<file path="config.mk">
export PLATFORM = ihp-sg13g2
export DESIGN_NAME = id_scoreboard_ctrl_flat
export DESIGN_NICKNAME = d
export VERILOG_FILES = /design/src/rtl/id_scoreboard_ctrl_pkg.sv /design/src/rtl/id_scoreboard_ctrl_if.sv /design/src/rtl/scb_counter_bank.sv /design/src/rtl/id_scoreboard_ctrl.sv /design/src/flat_wrapper.sv
export SDC_FILE = /design/constraint.sdc
export NUM_CORES = 1
export LEC_CHECK = 0
export BUFFER_PORTS_ARGS = -buffer_cell sg13g2_buf_4
export CORE_ASPECT_RATIO = 1.5
export CORE_MARGIN = 22
export CORE_UTILIZATION = 40
export CTS_CLUSTER_DIAMETER = 120
export DETAILED_ROUTE_END_ITERATION = 10
export GPL_TIMING_DRIVEN = 0
export PLACE_DENSITY = 0.69
export SETUP_SLACK_MARGIN = 0.15
export SYNTH_ARGS = -nofsm -noshare
export SYNTH_HDL_FRONTEND = slang
export SYNTH_HIERARCHICAL = 1
export SYNTH_SLANG_ARGS = --single-unit
</file>
<file path="constraint.sdc">
create_clock -name clk -period 2.7 [get_ports clk]
set_input_delay 0.27 -clock clk [delete_from_list [all_inputs] [get_ports clk]]
set_output_delay 0.27 -clock clk [all_outputs]
set_load 0.005 [all_outputs]
</file>
<file path="src/rtl/id_scoreboard_ctrl_pkg.sv">
// Shared types for the ID-stage scoreboard controller: FSM state
// encodings and the default pending-counter width.
package id_scoreboard_ctrl_pkg;

    typedef enum logic [1:0] {
        SCB_RUN   = 2'd0,
        SCB_FLUSH = 2'd1,
        SCB_DRAIN = 2'd2
    } scb_state_e;

    localparam int SCB_CNT_W = 2;

endpackage

</file>
<file path="src/rtl/id_scoreboard_ctrl_if.sv">
// ID-side bundle for the scoreboard controller: decoded operands,
// writeback retire info, redirect, and the issue/stall/flush response.
interface id_scoreboard_ctrl_if #(
    parameter int NUM_REGS = 32,
    parameter int REG_SEL  = 5
);
    logic                id_valid;
    logic [REG_SEL-1:0]  rs1;
    logic [REG_SEL-1:0]  rs2;
    logic                uses_rs1;
    logic                uses_rs2;
    logic [REG_SEL-1:0]  rd;
    logic                reg_write_out;
    logic                wb_valid;
    logic [REG_SEL-1:0]  wb_rd;
    logic                redirect;
    logic                issue;
    logic                stall;
    logic                flush_id;
    logic [NUM_REGS-1:0] pending_mask;
    logic [1:0]          state_dbg;

    modport master (
        output id_valid, rs1, rs2, uses_rs1, uses_rs2, rd,
        output reg_write_out, wb_valid, wb_rd, redirect,
        input  issue, stall, flush_id, pending_mask, state_dbg
    );

    modport slave (
        input  id_valid, rs1, rs2, uses_rs1, uses_rs2, rd,
        input  reg_write_out, wb_valid, wb_rd, redirect,
        output issue, stall, flush_id, pending_mask, state_dbg
    );
endinterface

</file>
<file path="src/rtl/scb_counter_bank.sv">
// Per-register pending-write counters, saturating in both directions,
// with a registered nonzero mask. Register 0 never counts.
module scb_counter_bank
    import id_scoreboard_ctrl_pkg::*;
#(
    parameter int NUM_REGS = 32,
    parameter int REG_SEL  = 5,
    parameter int CNT_W    = SCB_CNT_W
) (
    input  logic                           clk,
    input  logic                           rst,
    input  logic                           inc_en_i,
    input  logic [REG_SEL-1:0]             inc_sel_i,
    input  logic                           dec_en_i,
    input  logic [REG_SEL-1:0]             dec_sel_i,
    output logic [NUM_REGS-1:0][CNT_W-1:0] cnt_o,
    output logic [NUM_REGS-1:0]            nz_mask_o
);
    localparam logic [CNT_W-1:0] CNT_MAX = '1;
    localparam logic [CNT_W-1:0] CNT_ONE = CNT_W'(1);

    logic [NUM_REGS-1:0][CNT_W-1:0] cnt_q, cnt_d;
    logic [NUM_REGS-1:0]            mask_q, mask_d;

    always_comb begin
        cnt_d  = cnt_q;
        mask_d = '0;
        for (int i = 1; i < NUM_REGS; i++) begin
            // a retire at zero is dropped so an inc in the same cycle still lands
            if (inc_en_i && inc_sel_i == REG_SEL'(i) && cnt_q[i] != CNT_MAX &&
                !(dec_en_i && dec_sel_i == REG_SEL'(i) && cnt_q[i] != '0)) begin
                cnt_d[i] = cnt_q[i] + CNT_ONE;
            end else if (dec_en_i && dec_sel_i == REG_SEL'(i) && cnt_q[i] != '0 &&
                         !(inc_en_i && inc_sel_i == REG_SEL'(i))) begin
                cnt_d[i] = cnt_q[i] - CNT_ONE;
            end
            mask_d[i] = cnt_d[i] != '0;
        end
        cnt_d[0] = '0;
    end

    always_ff @(posedge clk or posedge rst) begin
        if (rst) begin
            cnt_q  <= '0;
            mask_q <= '0;
        end else begin
            cnt_q  <= cnt_d;
            mask_q <= mask_d;
        end
    end

    always_ff @(posedge clk) begin
        if (!rst && dec_en_i) begin
            assert (!$isunknown(dec_sel_i) && cnt_q[dec_sel_i] != '0);
        end
    end

    assign cnt_o     = cnt_q;
    assign nz_mask_o = mask_q;

endmodule

</file>
<file path="src/rtl/id_scoreboard_ctrl.sv">
// ID issue controller: RAW/structural stall on pending writes and a
// multi-cycle flush after redirect. Optional macro: SCB_WB_BYPASS_EN.
module id_scoreboard_ctrl
    import id_scoreboard_ctrl_pkg::*;
#(
    parameter int NUM_REGS     = 32,
    parameter int REG_SEL      = 5,
    parameter int CNT_W        = SCB_CNT_W,
    parameter int FLUSH_CYCLES = 2
) (
    input  logic clk,
    input  logic rst,
    id_scoreboard_ctrl_if.slave bus
);
    localparam logic [CNT_W-1:0] CNT_MAX = '1;
    localparam logic [CNT_W-1:0] CNT_ONE = CNT_W'(1);
    localparam logic [3:0]       FL_LOAD = 4'(FLUSH_CYCLES - 1);

    scb_state_e state_q, state_d;
    logic [3:0] fcnt_q, fcnt_d;

    logic [NUM_REGS-1:0][CNT_W-1:0] cnt;
    logic rs1_busy, rs2_busy;
    logic hazard, structural, can_issue;
    logic issue, stall, flush;

    always_comb begin
        rs1_busy = bus.rs1 != '0 && cnt[bus.rs1] != '0;
        rs2_busy = bus.rs2 != '0 && cnt[bus.rs2] != '0;
`ifdef SCB_WB_BYPASS_EN
        // last pending write retiring now: regfile writes before read
        if (cnt[bus.rs1] == CNT_ONE && bus.wb_valid && bus.wb_rd == bus.rs1)
            rs1_busy = 1'b0;
        if (cnt[bus.rs2] == CNT_ONE && bus.wb_valid && bus.wb_rd == bus.rs2)
            rs2_busy = 1'b0;
`endif
        hazard = bus.id_valid &&
                 ((bus.uses_rs1 && rs1_busy) || (bus.uses_rs2 && rs2_busy));
        structural = bus.id_valid && bus.reg_write_out &&
                     bus.rd != '0 && cnt[bus.rd] == CNT_MAX;
        can_issue = bus.id_valid && !hazard && !structural;
    end

    always_comb begin
        issue   = 1'b0;
        stall   = 1'b0;
        flush   = 1'b0;
        state_d = state_q;
        fcnt_d  = fcnt_q;
        unique case (state_q)
            SCB_RUN, SCB_DRAIN: begin
                if (bus.redirect) begin
                    flush = 1'b1;
                    if (FLUSH_CYCLES > 1) begin
                        state_d = SCB_FLUSH;
                        fcnt_d  = FL_LOAD;
                    end else begin
                        state_d = SCB_RUN;
                    end
                end else if (state_q == SCB_RUN) begin
                    issue = can_issue;
                    stall = bus.id_valid && !can_issue;
                end else begin
                    state_d = SCB_RUN;
                end
            end
            SCB_FLUSH: begin
                flush = 1'b1;
                if (bus.redirect) begin
                    fcnt_d = FL_LOAD;
                end else if (fcnt_q <= 4'd1) begin
                    fcnt_d  = '0;
                    state_d = SCB_DRAIN;
                end else begin
                    fcnt_d = fcnt_q - 4'd1;
                end
            end
            default: state_d = SCB_RUN;
        endcase
    end

    always_ff @(posedge clk or posedge rst) begin
        if (rst) begin
            state_q <= SCB_RUN;
            fcnt_q  <= '0;
        end else begin
            state_q <= state_d;
            fcnt_q  <= fcnt_d;
        end
    end

    scb_counter_bank #(
        .NUM_REGS (NUM_REGS),
        .REG_SEL  (REG_SEL),
        .CNT_W    (CNT_W)
    ) u_bank (
        .clk       (clk),
        .rst       (rst),
        .inc_en_i  (issue && bus.reg_write_out && bus.rd != '0),
        .inc_sel_i (bus.rd),
        .dec_en_i  (bus.wb_valid && bus.wb_rd != '0),
        .dec_sel_i (bus.wb_rd),
        .cnt_o     (cnt),
        .nz_mask_o (bus.pending_mask)
    );

    assign bus.issue     = issue;
    assign bus.stall     = stall;
    assign bus.flush_id  = flush;
    assign bus.state_dbg = state_q;

endmodule

</file>
<file path="src/flat_wrapper.sv">
// flat-port wrapper written by rule: the top's interface ports become plain ports
module id_scoreboard_ctrl_flat import id_scoreboard_ctrl_pkg::*;
#(
    parameter int NUM_REGS     = 32,
    parameter int REG_SEL      = 5,
    parameter int CNT_W        = SCB_CNT_W,
    parameter int FLUSH_CYCLES = 2
)
  (clk, rst, bus_id_valid, bus_rs1, bus_rs2, bus_uses_rs1, bus_uses_rs2, bus_rd, bus_reg_write_out, bus_wb_valid, bus_wb_rd, bus_redirect, bus_issue, bus_stall, bus_flush_id, bus_pending_mask, bus_state_dbg);
  id_scoreboard_ctrl_if #(.NUM_REGS(NUM_REGS), .REG_SEL(REG_SEL)) bus_i ();
  input  logic clk;
  input  logic rst;
  input wire logic [$bits(bus_i.id_valid)-1:0] bus_id_valid;
  input wire logic [$bits(bus_i.rs1)-1:0] bus_rs1;
  input wire logic [$bits(bus_i.rs2)-1:0] bus_rs2;
  input wire logic [$bits(bus_i.uses_rs1)-1:0] bus_uses_rs1;
  input wire logic [$bits(bus_i.uses_rs2)-1:0] bus_uses_rs2;
  input wire logic [$bits(bus_i.rd)-1:0] bus_rd;
  input wire logic [$bits(bus_i.reg_write_out)-1:0] bus_reg_write_out;
  input wire logic [$bits(bus_i.wb_valid)-1:0] bus_wb_valid;
  input wire logic [$bits(bus_i.wb_rd)-1:0] bus_wb_rd;
  input wire logic [$bits(bus_i.redirect)-1:0] bus_redirect;
  output wire logic [$bits(bus_i.issue)-1:0] bus_issue;
  output wire logic [$bits(bus_i.stall)-1:0] bus_stall;
  output wire logic [$bits(bus_i.flush_id)-1:0] bus_flush_id;
  output wire logic [$bits(bus_i.pending_mask)-1:0] bus_pending_mask;
  output wire logic [$bits(bus_i.state_dbg)-1:0] bus_state_dbg;
  assign bus_i.id_valid = bus_id_valid;
  assign bus_i.rs1 = bus_rs1;
  assign bus_i.rs2 = bus_rs2;
  assign bus_i.uses_rs1 = bus_uses_rs1;
  assign bus_i.uses_rs2 = bus_uses_rs2;
  assign bus_i.rd = bus_rd;
  assign bus_i.reg_write_out = bus_reg_write_out;
  assign bus_i.wb_valid = bus_wb_valid;
  assign bus_i.wb_rd = bus_wb_rd;
  assign bus_i.redirect = bus_redirect;
  assign bus_issue = bus_i.issue;
  assign bus_stall = bus_i.stall;
  assign bus_flush_id = bus_i.flush_id;
  assign bus_pending_mask = bus_i.pending_mask;
  assign bus_state_dbg = bus_i.state_dbg;
  id_scoreboard_ctrl #(.NUM_REGS(NUM_REGS), .REG_SEL(REG_SEL), .CNT_W(CNT_W), .FLUSH_CYCLES(FLUSH_CYCLES)) u_core (.clk(clk), .rst(rst), .bus(bus_i));
endmodule
</file>
[Word-level counts from Yosys, hierarchy flattened]
Cells that the tools add are included.
Widths: inputs -> output; s select.
Storage, ports and cells
  output and inout bits: 37
  bits of input ports: 28
  word-level logic and storage cells: 625
  register bits after elaboration: 99
Operators by class
  reduce and logical (&&, ||, !) cells: 339
  $add $sub $neg: 63
  order comparisons: 4
  multiplexer cells: 85
  equality and inequality tests: 100
Operator list (count)
  $logic_and 1x1->1: 200
  $eq 5x5->1 const B: 32
  $mux 2: 69
  $reduce_bool 2->1: 65
  $eq 5x4->1 const B: 16
  $ne 2x2->1 const B: 33
  $logic_not 1->1: 65
  $add 2x1->2 const B: 31
  $sub 2x1->2 const B: 31
  $eq 5x3->1 const B: 8
  $bmux 2 s5: 3
  $eq 5x2->1 const B: 4
  $reduce_bool 5->1: 4
  $lt 5x6->1 const B: 3
  $mux 4: 3
  $eq 5x1->1 const B: 2
  $pmux 4 s2: 1
  $mux 1: 7
  $eq 2x2->1 const B: 2
  $le 4x1->1 const B: 1
  $pmux 2 s2: 1
  $sub 4x1->4 const B: 1
  $ne 3x3->1 const B: 1
  $reduce_and 3->1: 1
  other kinds (7): 7

[Logic depth before layout (Yosys ltp)]
Gate-level depths: netlist of run 1.
  depth after elaboration: 21
  depth in mapped cells: 15
  depth with buffers taken out: 12

[Hierarchy]
The synthesis of run 1 kept the hierarchy.
Modules (own cells, without submodules)
  scb_counter_bank: times used 1, cells each 600, seq. area each 4556.0 µm², area an instance 9765.1 µm²
  id_scoreboard_ctrl: times used 1, cells each 218, seq. area each 293.9 µm², area an instance 2779.5 µm²

[Worst setup path before layout of run 1]
Ideal clock, no wire load.
  path kind: input -> register
  from: input bus_rd[0]
  to: register u_core.u_bank.cnt_q (netlist bit u_core/u_bank/cnt_o[20])
  buffers on the path: 4
  arrival: 1.806 ns
  stages on the path: 15
  library setup time: 0.124 ns
  data required time: 2.576 ns
  setup slack: 0.770 ns
  cell sequence: buf_8 -> buf_8 -> nand4_1 -> nand4_1 -> a221oi_1 -> a221oi_1 -> or4_1 -> nor2_1 -> nor2b_2 -> buf_8 -> nand3_1 -> buf_4 -> or3_1 -> nand3_1 -> o21ai_1
RTL lines
  start, declared: line flat_wrapper.sv:18  | input wire logic [$bits(bus_i.rd)-1:0] bus_rd;
  end signal, assigned: line scb_counter_bank.sv:47  | cnt_q <= cnt_d;
  end, declared: line scb_counter_bank.sv:22  | logic [NUM_REGS-1:0][CNT_W-1:0] cnt_q, cnt_d;

==> results of run 1 <==
-- synthesized netlist by cell type, drive strengths merged --
master,n
nand3,64
nand2,158
or4,3
and2,8
or2,5
nor3,44
nor2b,12
buf,61
or3,32
o21ai,92
a22oi,3
nand3b,32
and3,1
tielo,1
a21o,1
nand4,11
and4,1
dfrbpq,99
nor4,7
xnor2,30
xor2,1
inv,11
a21oi,11
mux4,15
mux2,4
nand2b,40
nor2,67
a221oi,4
-- power breakdown --
group          total [mW]  internal [mW]  switching (mW)
clock                1.38          0.903           0.476
combinational       0.363          0.184           0.179
sequential           2.15           2.10          0.0531
-- critical path, delay by kind of cell --
family	cells	cell delay, ns
AND/OR/NAND/NOR	8	1.04
multiplexers	1	0.21
buffers and inverters	7	0.91
AO/OA/AOI/OAI	2	0.15
-- timing repair --
action | 4_1_cts | 5_1_grt
setup buffers | 0 | 1
resized for setup | 0 | 4
setup endpoints to repair | 0 | 32
-- worst paths after layout --
check | startpoint | endpoint | slack [ns] | cells after the start
max | bus_rs1[1] | u_core/u_bank/cnt_o[36] | 0.31 | 18
min | bus_redirect | u_core/bus.state_dbg[1] | 0.12 | 2
max reg2reg | u_core/u_bank/cnt_o[11] | u_core/u_bank/cnt_o[36] | 0.32 | 15
min reg2reg | u_core/fcnt_q[3] | u_core/fcnt_q[3] | 0.29 | 1
max in group asynchronous | rst | u_core/u_bank/cnt_o[16] | 1.60 | 5
min in group asynchronous | rst | u_core/bus.state_dbg[1] | 0.31 | 2
-- kinds of logic (layout without fill, tap and decap cells) --
| group | after synthesis | after routing | synth area share [%] |
|---|---|---|---|
| muxes | 19 | 19 | 5.135 |
| DFF | 99 | 99 | 38.66 |
| and+or+nand+nor | 485 | 485 | 36.32 |
| other | 1 | 3 | 0.05785 |
| AOI/OAI and AO/OA | 111 | 111 | 8.272 |
| buffers and inverters | 72 | 192 | 7.969 |
| xor gates and xnor gates | 31 | 31 | 3.587 |
-- sequential cells by signal, indices dropped and copies added, names as in the netlist --
signal and count:
u_core/fcnt_q 4, u_core/u_bank/nz_mask_o 31, u_core/bus.state_dbg 2, u_core/u_bank/cnt_o 62
-- layout make-up --
| type | instances | area (um2) | area share [%] |
|---|---|---|---|
| Tie cell | 3 | 21.77 | 0.1506 |
| Clock inverter | 13 | 70.76 | 0.4893 |
| Inverter | 11 | 72.58 | 0.5019 |
| Timing Repair Buffer | 90 | 1080 | 7.465 |
| Clock buffer | 17 | 749.3 | 5.182 |
| Sequential cell | 99 | 4850 | 33.54 |
| Buffer | 61 | 927.2 | 6.412 |
| Multi-Input combinational cell | 646 | 6690 | 46.26 |
-- metal layers --
metal / global-route usage, % / wire length, um
Metal3: 10.03 / 10410
Metal4: 0.4529 / 1168
Metal5: 0 / 11
Metal2: 19.72 / 14950
-- metrics by stage --
stage	setup TNS, ns	cells	total power, mW	setup slack, ns
after detailed placement	-2.074	909	2.533	-0.1390
after global placement	-17.79	878	2.529	-0.2331
final	0	940	3.893	0.3106
after global routing	0	940	4.028	0.1536
after floorplan	0	820	2.372	0.6173
after CTS	0	939	3.926	0.1765
==> results_dict.tcl, run 1 <==
set metrics [dict create \
    synth_top_area_share_pct 38.66 \
    failed_checks "fanout limit" \
    cts_max_level 4 \
    drc_errors 0 \
    rsz0062_at_grt "false" \
    cts_root_buf "buf_8" \
    critPathMaxFanout 8 \
    initial_core_util_pct 40.30 \
    cts_made_buffers 17 \
    timing.final.max_slew_violations 0 \
    clock_latency_ns 0.31 \
    syn-cell-area_um2 12540 \
    die-area_um2 49200 \
    postSynthAreaPerCell_um2 15.34 \
    port_buffers 58 \
    synth_top_area_cell "dfrbpq_1" \
    antenna_found_initial 0 \
    cp_slowest_cell "or4_1" \
    critPathArrivalTime_ns 2.58 \
    layout-drive-gt1-share_pct 19.57 \
    ios 65 \
    ant_nets 0 \
    synth_area_leaders "dfrbpq_1 39%, nand2_1 8.5%, o21ai_1 6.7%" \
    period_minus_slack_ns 2.389 \
    critPathKind "input port to register" \
    clock_sinks 99 \
    wl_per_cell_um 28.23 \
    tap_cells 0 \
    finalWirelength_mm 26.54 \
    fillers 1868 \
    drt_iter0_drc 422 \
    status "finished, violations left" \
    skew_ns 0.02241 \
    crit_required_ns 2.89 \
    worst_slew_pin_slew_ns 0.3208 \
    postCtsHoldBufs 0 \
    synth_seq_cells 99 \
    vias 6036 \
    yosysWarnings 5 \
    fin_util_pct 46.45 \
    slowest_delay_ns 0.23 \
    syn_inst 818 \
    mostFrequentLayoutCells "147 x nand2_1, 99 x dfrbpq_1, 92 x o21ai_1, 81 x buf_4" \
    hold_viol_final 0 \
    grt_max_degree 17 \
    startpoint_type "input port" \
    post_dp_cell_area_um2 13630 \
    cts_max_path_buffers 2 \
    grt_pass1_vias 5880 \
    routed_via_density 6.421 \
    drv_fanout 1 \
    firstDrtPassIters 5 \
    ys_types 39 \
    hold_ws_ns 0.1225 \
    die_h_um 260.9 \
    path_cells "buf_4 > buf_1 > buf_8 > buf_2 > a21oi_1 > mux4_1 > nor3_1 > nor3_1 > or4_1 > nor2_1 > and2_2 > buf_4 > buf_2 > nand3_1 > buf_2 > or3_1 > nand3_1 > o21ai_1" \
    antenna_cells 0 \
    tritoncts "built" \
    final_common_cell "nand2_1" \
    end_kind "register" \
    timing.fmax_mhz 418.5 \
    syn_to_final_growth_pct 15.27 \
    yosysSeqAreaShare_pct 38.66 \
    relSlewSlack_pct 87.21 \
    core_um2 31130 \
    maxCapViolCount 0 \
    clk_pin_slew_ns 0.03 \
    grt_overflow 0 \
    p_leak_nw 1127 \
    power.density_nw_per_um2 269.2 \
    path_common_cell "buf_2" \
    design_area_um2 14460 \
    grt_usage_pct 7.254 \
    hold_path.class "input port to register" \
    dp.final_hpwl_mm 20.44 \
    timing.final.crit_share_pct 88.50 \
    die_x_um 188.6 \
    setup_viol 0 \
    rows 57 \
    place_congestion 0.5122 \
    layout.nets 957 \
    grt_first_pass_wirelength_mm 40.52 \
    vdd_ir_drop_max_uv 2168 \
]
No activity file was read; power rests on OpenSTA's default activity.
==> run 2: changes to the inputs <==
--- a/config.mk
+++ b/config.mk
@@ -5,10 +5,11 @@
 export SDC_FILE = /design/constraint.sdc
 export NUM_CORES = 1
 export LEC_CHECK = 0
-export BUFFER_PORTS_ARGS = -buffer_cell sg13g2_buf_4
+export BUFFER_PORTS_ARGS = -buffer_cell sg13g2_buf_1
 export CORE_ASPECT_RATIO = 1.5
 export CORE_MARGIN = 22
 export CORE_UTILIZATION = 40
+export CTS_BUF_LIST = sg13g2_buf_4 sg13g2_buf_8
 export CTS_CLUSTER_DIAMETER = 120
 export DETAILED_ROUTE_END_ITERATION = 10
 export GPL_TIMING_DRIVEN = 0
==> run 2 against run 1 <==
The run still ends with fanout limit unresolved. Sequential cell count stayed put. Total power is 14% lower. Critical endpoint unchanged. Cell count is 0.11% lower. Fmax is 2.0% lower.
==> results_dict.tcl, run 2 (synthesis gave the netlist of run 1 again) <==
set metrics [dict create \
    layout-drive-gt1-share_pct 13.95 \
    grt_usage_pct 7.175 \
    cts_max_level 4 \
    critPathMaxFanout 8 \
    cts_root_buf "buf_8" \
    period_minus_slack_ns 2.437 \
    setup_viol 0 \
    cts_max_path_buffers 2 \
    timing.final.max_slew_violations 0 \
    die-area_um2 49200 \
    die_h_um 260.9 \
    tritoncts "built" \
    startpoint_type "input port" \
    p_leak_nw 1150 \
    rsz0062_at_grt "false" \
    skew_ns 0.007191 \
    layout.nets 956 \
    syn_to_final_growth_pct 9.170 \
    finalPower_mw 3.342 \
    postCtsHoldBufs 0 \
    busiest_layer "Metal2" \
    mostFrequentLayoutCells "147 x nand2_1, 99 x dfrbpq_1, 92 x o21ai_1, 84 x buf_1, 64 x nand3_1" \
    hold_viol_final 0 \
    rows 57 \
    grt_overflow 0 \
    hold_path.class "input port to register" \
    drv_fanout 1 \
    power.density_nw_per_um2 244.0 \
    routed_via_density 6.583 \
    finalWirelength_mm 26.37 \
    antenna_found_initial 0 \
    die_x_um 188.6 \
    core_um2 31130 \
    place_congestion 0.5139 \
    ant_nets 0 \
    initial_core_util_pct 40.30 \
    dp.final_hpwl_mm 20.42 \
    grt_use_metal2_pct 19.22 \
    worst_slew_pin_slew_ns 0.3141 \
    cts_made_buffers 17 \
    post-place-cells 908 \
    crit_required_ns 2.82 \
    critPathKind "input port to register" \
    vias 6181 \
    drc_errors 0 \
    clk_pin_slew_ns 0.04 \
    grtUsagemetal4_pct 0.3442 \
    status "finished, violations left" \
    failed_checks "fanout limit" \
    timing.final.crit_share_pct 90.26 \
    tap_cells 0 \
    place_ws_ns -0.1678 \
    ios 65 \
    grt_pass1_vias 5819 \
    clock_latency_ns 0.24 \
    relSlewSlack_pct 87.47 \
    maxCapViolCount 0 \
    firstDrtPassIters 4 \
    clock_sinks 99 \
    antenna_cells 0 \
    end_kind "register" \
    rrSetupSlack_ns 0.34 \
    grt_first_pass_wirelength_mm 39.79 \
    final_common_cell "nand2_1" \
    use_metal3_pct 10.22 \
    wl_per_cell_um 28.09 \
    port_buffers 58 \
    largest_register_ffs 62 \
    critPathArrivalTime_ns 2.56 \
    setup_slack_ns 0.2630 \
    grt_max_degree 17 \
    stdcell_count 939 \
    vdd_ir_drop_max_uv 6053 \
    drt_iter0_drc 436 \
    tns_ns 0 \
    timing.fmax_mhz 410.3 \
]
run 2: cell count changes in the layout (fill, tap and decap cells not counted):
cell / before / now
buf_16: 17 / 1
buf_8: 16 / 32
nor2_1: 64 / 63
and2_1: 7 / 8
buf_2: 22 / 27
buf_1: 32 / 84
buf_4: 81 / 23
and2_2: 1 / 0
nor2_2: 3 / 4
run 2: power breakdown:
part           total, mW  internal (mW)  switching [mW]
Clock              0.870          0.474           0.394
Sequential          2.15           2.10          0.0516
Combinational      0.325          0.147           0.178
Total               3.34           2.72           0.624
run 2: per-stage QoR:
step                      instance area (um2)  hold WS [ns]  utilization, %
after floorplan                         12560        0.2635               -
after global placement                  12980        0.2799           41.70
after detailed placement                13200        0.2812           42.40
after CTS                               13680        0.2221           43.95
after global routing                    13700        0.2158           43.99
final                                   13700        0.2463           43.99
run 2: area by class of cell:
class | count | area [um2]
repair buffers | 89 | 660.4
plain buffers | 61 | 927.2
inverters | 11 | 72.58
multi-input cells | 646 | 6692
clock inverters | 13 | 70.76
clock buffers | 17 | 401.0
fillers | 1929 | 17430
tie cells | 3 | 21.77
flip-flops and latches | 99 | 4850
run 2: worst max-delay path: stages:
cell and delay [ns]:
buf_1 0.11, buf_8 0.12, buf_8 0.08, buf_2 0.13, nor4_2 0.17, nor3_1 0.07, nor3_1 0.14, a221oi_1 0.11
or4_1 0.29, nor2_2 0.12, and2_1 0.16, buf_4 0.13, buf_2 0.14, nand3_1 0.13, buf_2 0.13, or3_1 0.15
nand3_1 0.06, o21ai_1 0.05
run 2: worst paths after layout:
path                                      endpoint                     from  cells past startpoint
max in group asynchronous  u_core/u_bank/cnt_o[14]                      rst                      6
min reg2reg                       u_core/fcnt_q[3]         u_core/fcnt_q[3]                      1
max reg2reg                u_core/u_bank/cnt_o[36]  u_core/u_bank/cnt_o[41]                     15
min in group asynchronous  u_core/bus.state_dbg[0]                      rst                      2
min                        u_core/bus.state_dbg[1]             bus_redirect                      2
max                        u_core/u_bank/cnt_o[36]                bus_rd[0]                     18
run 2: routing by layer:
| metal | up-vias | wire (um) |
|---|---|---|
| Metal3 | 208 | 10530 |
| Metal4 | 4 | 1372 |
| Metal1 | 3134 | - |
| Metal2 | 2835 | 14430 |
| Metal5 | - | 36 |
run 2: what timing repair did:
item,4_1_cts,5_1_grt
gates resized for setup,3,6
setup buffers,1,0
setup endpoints to repair,11,29
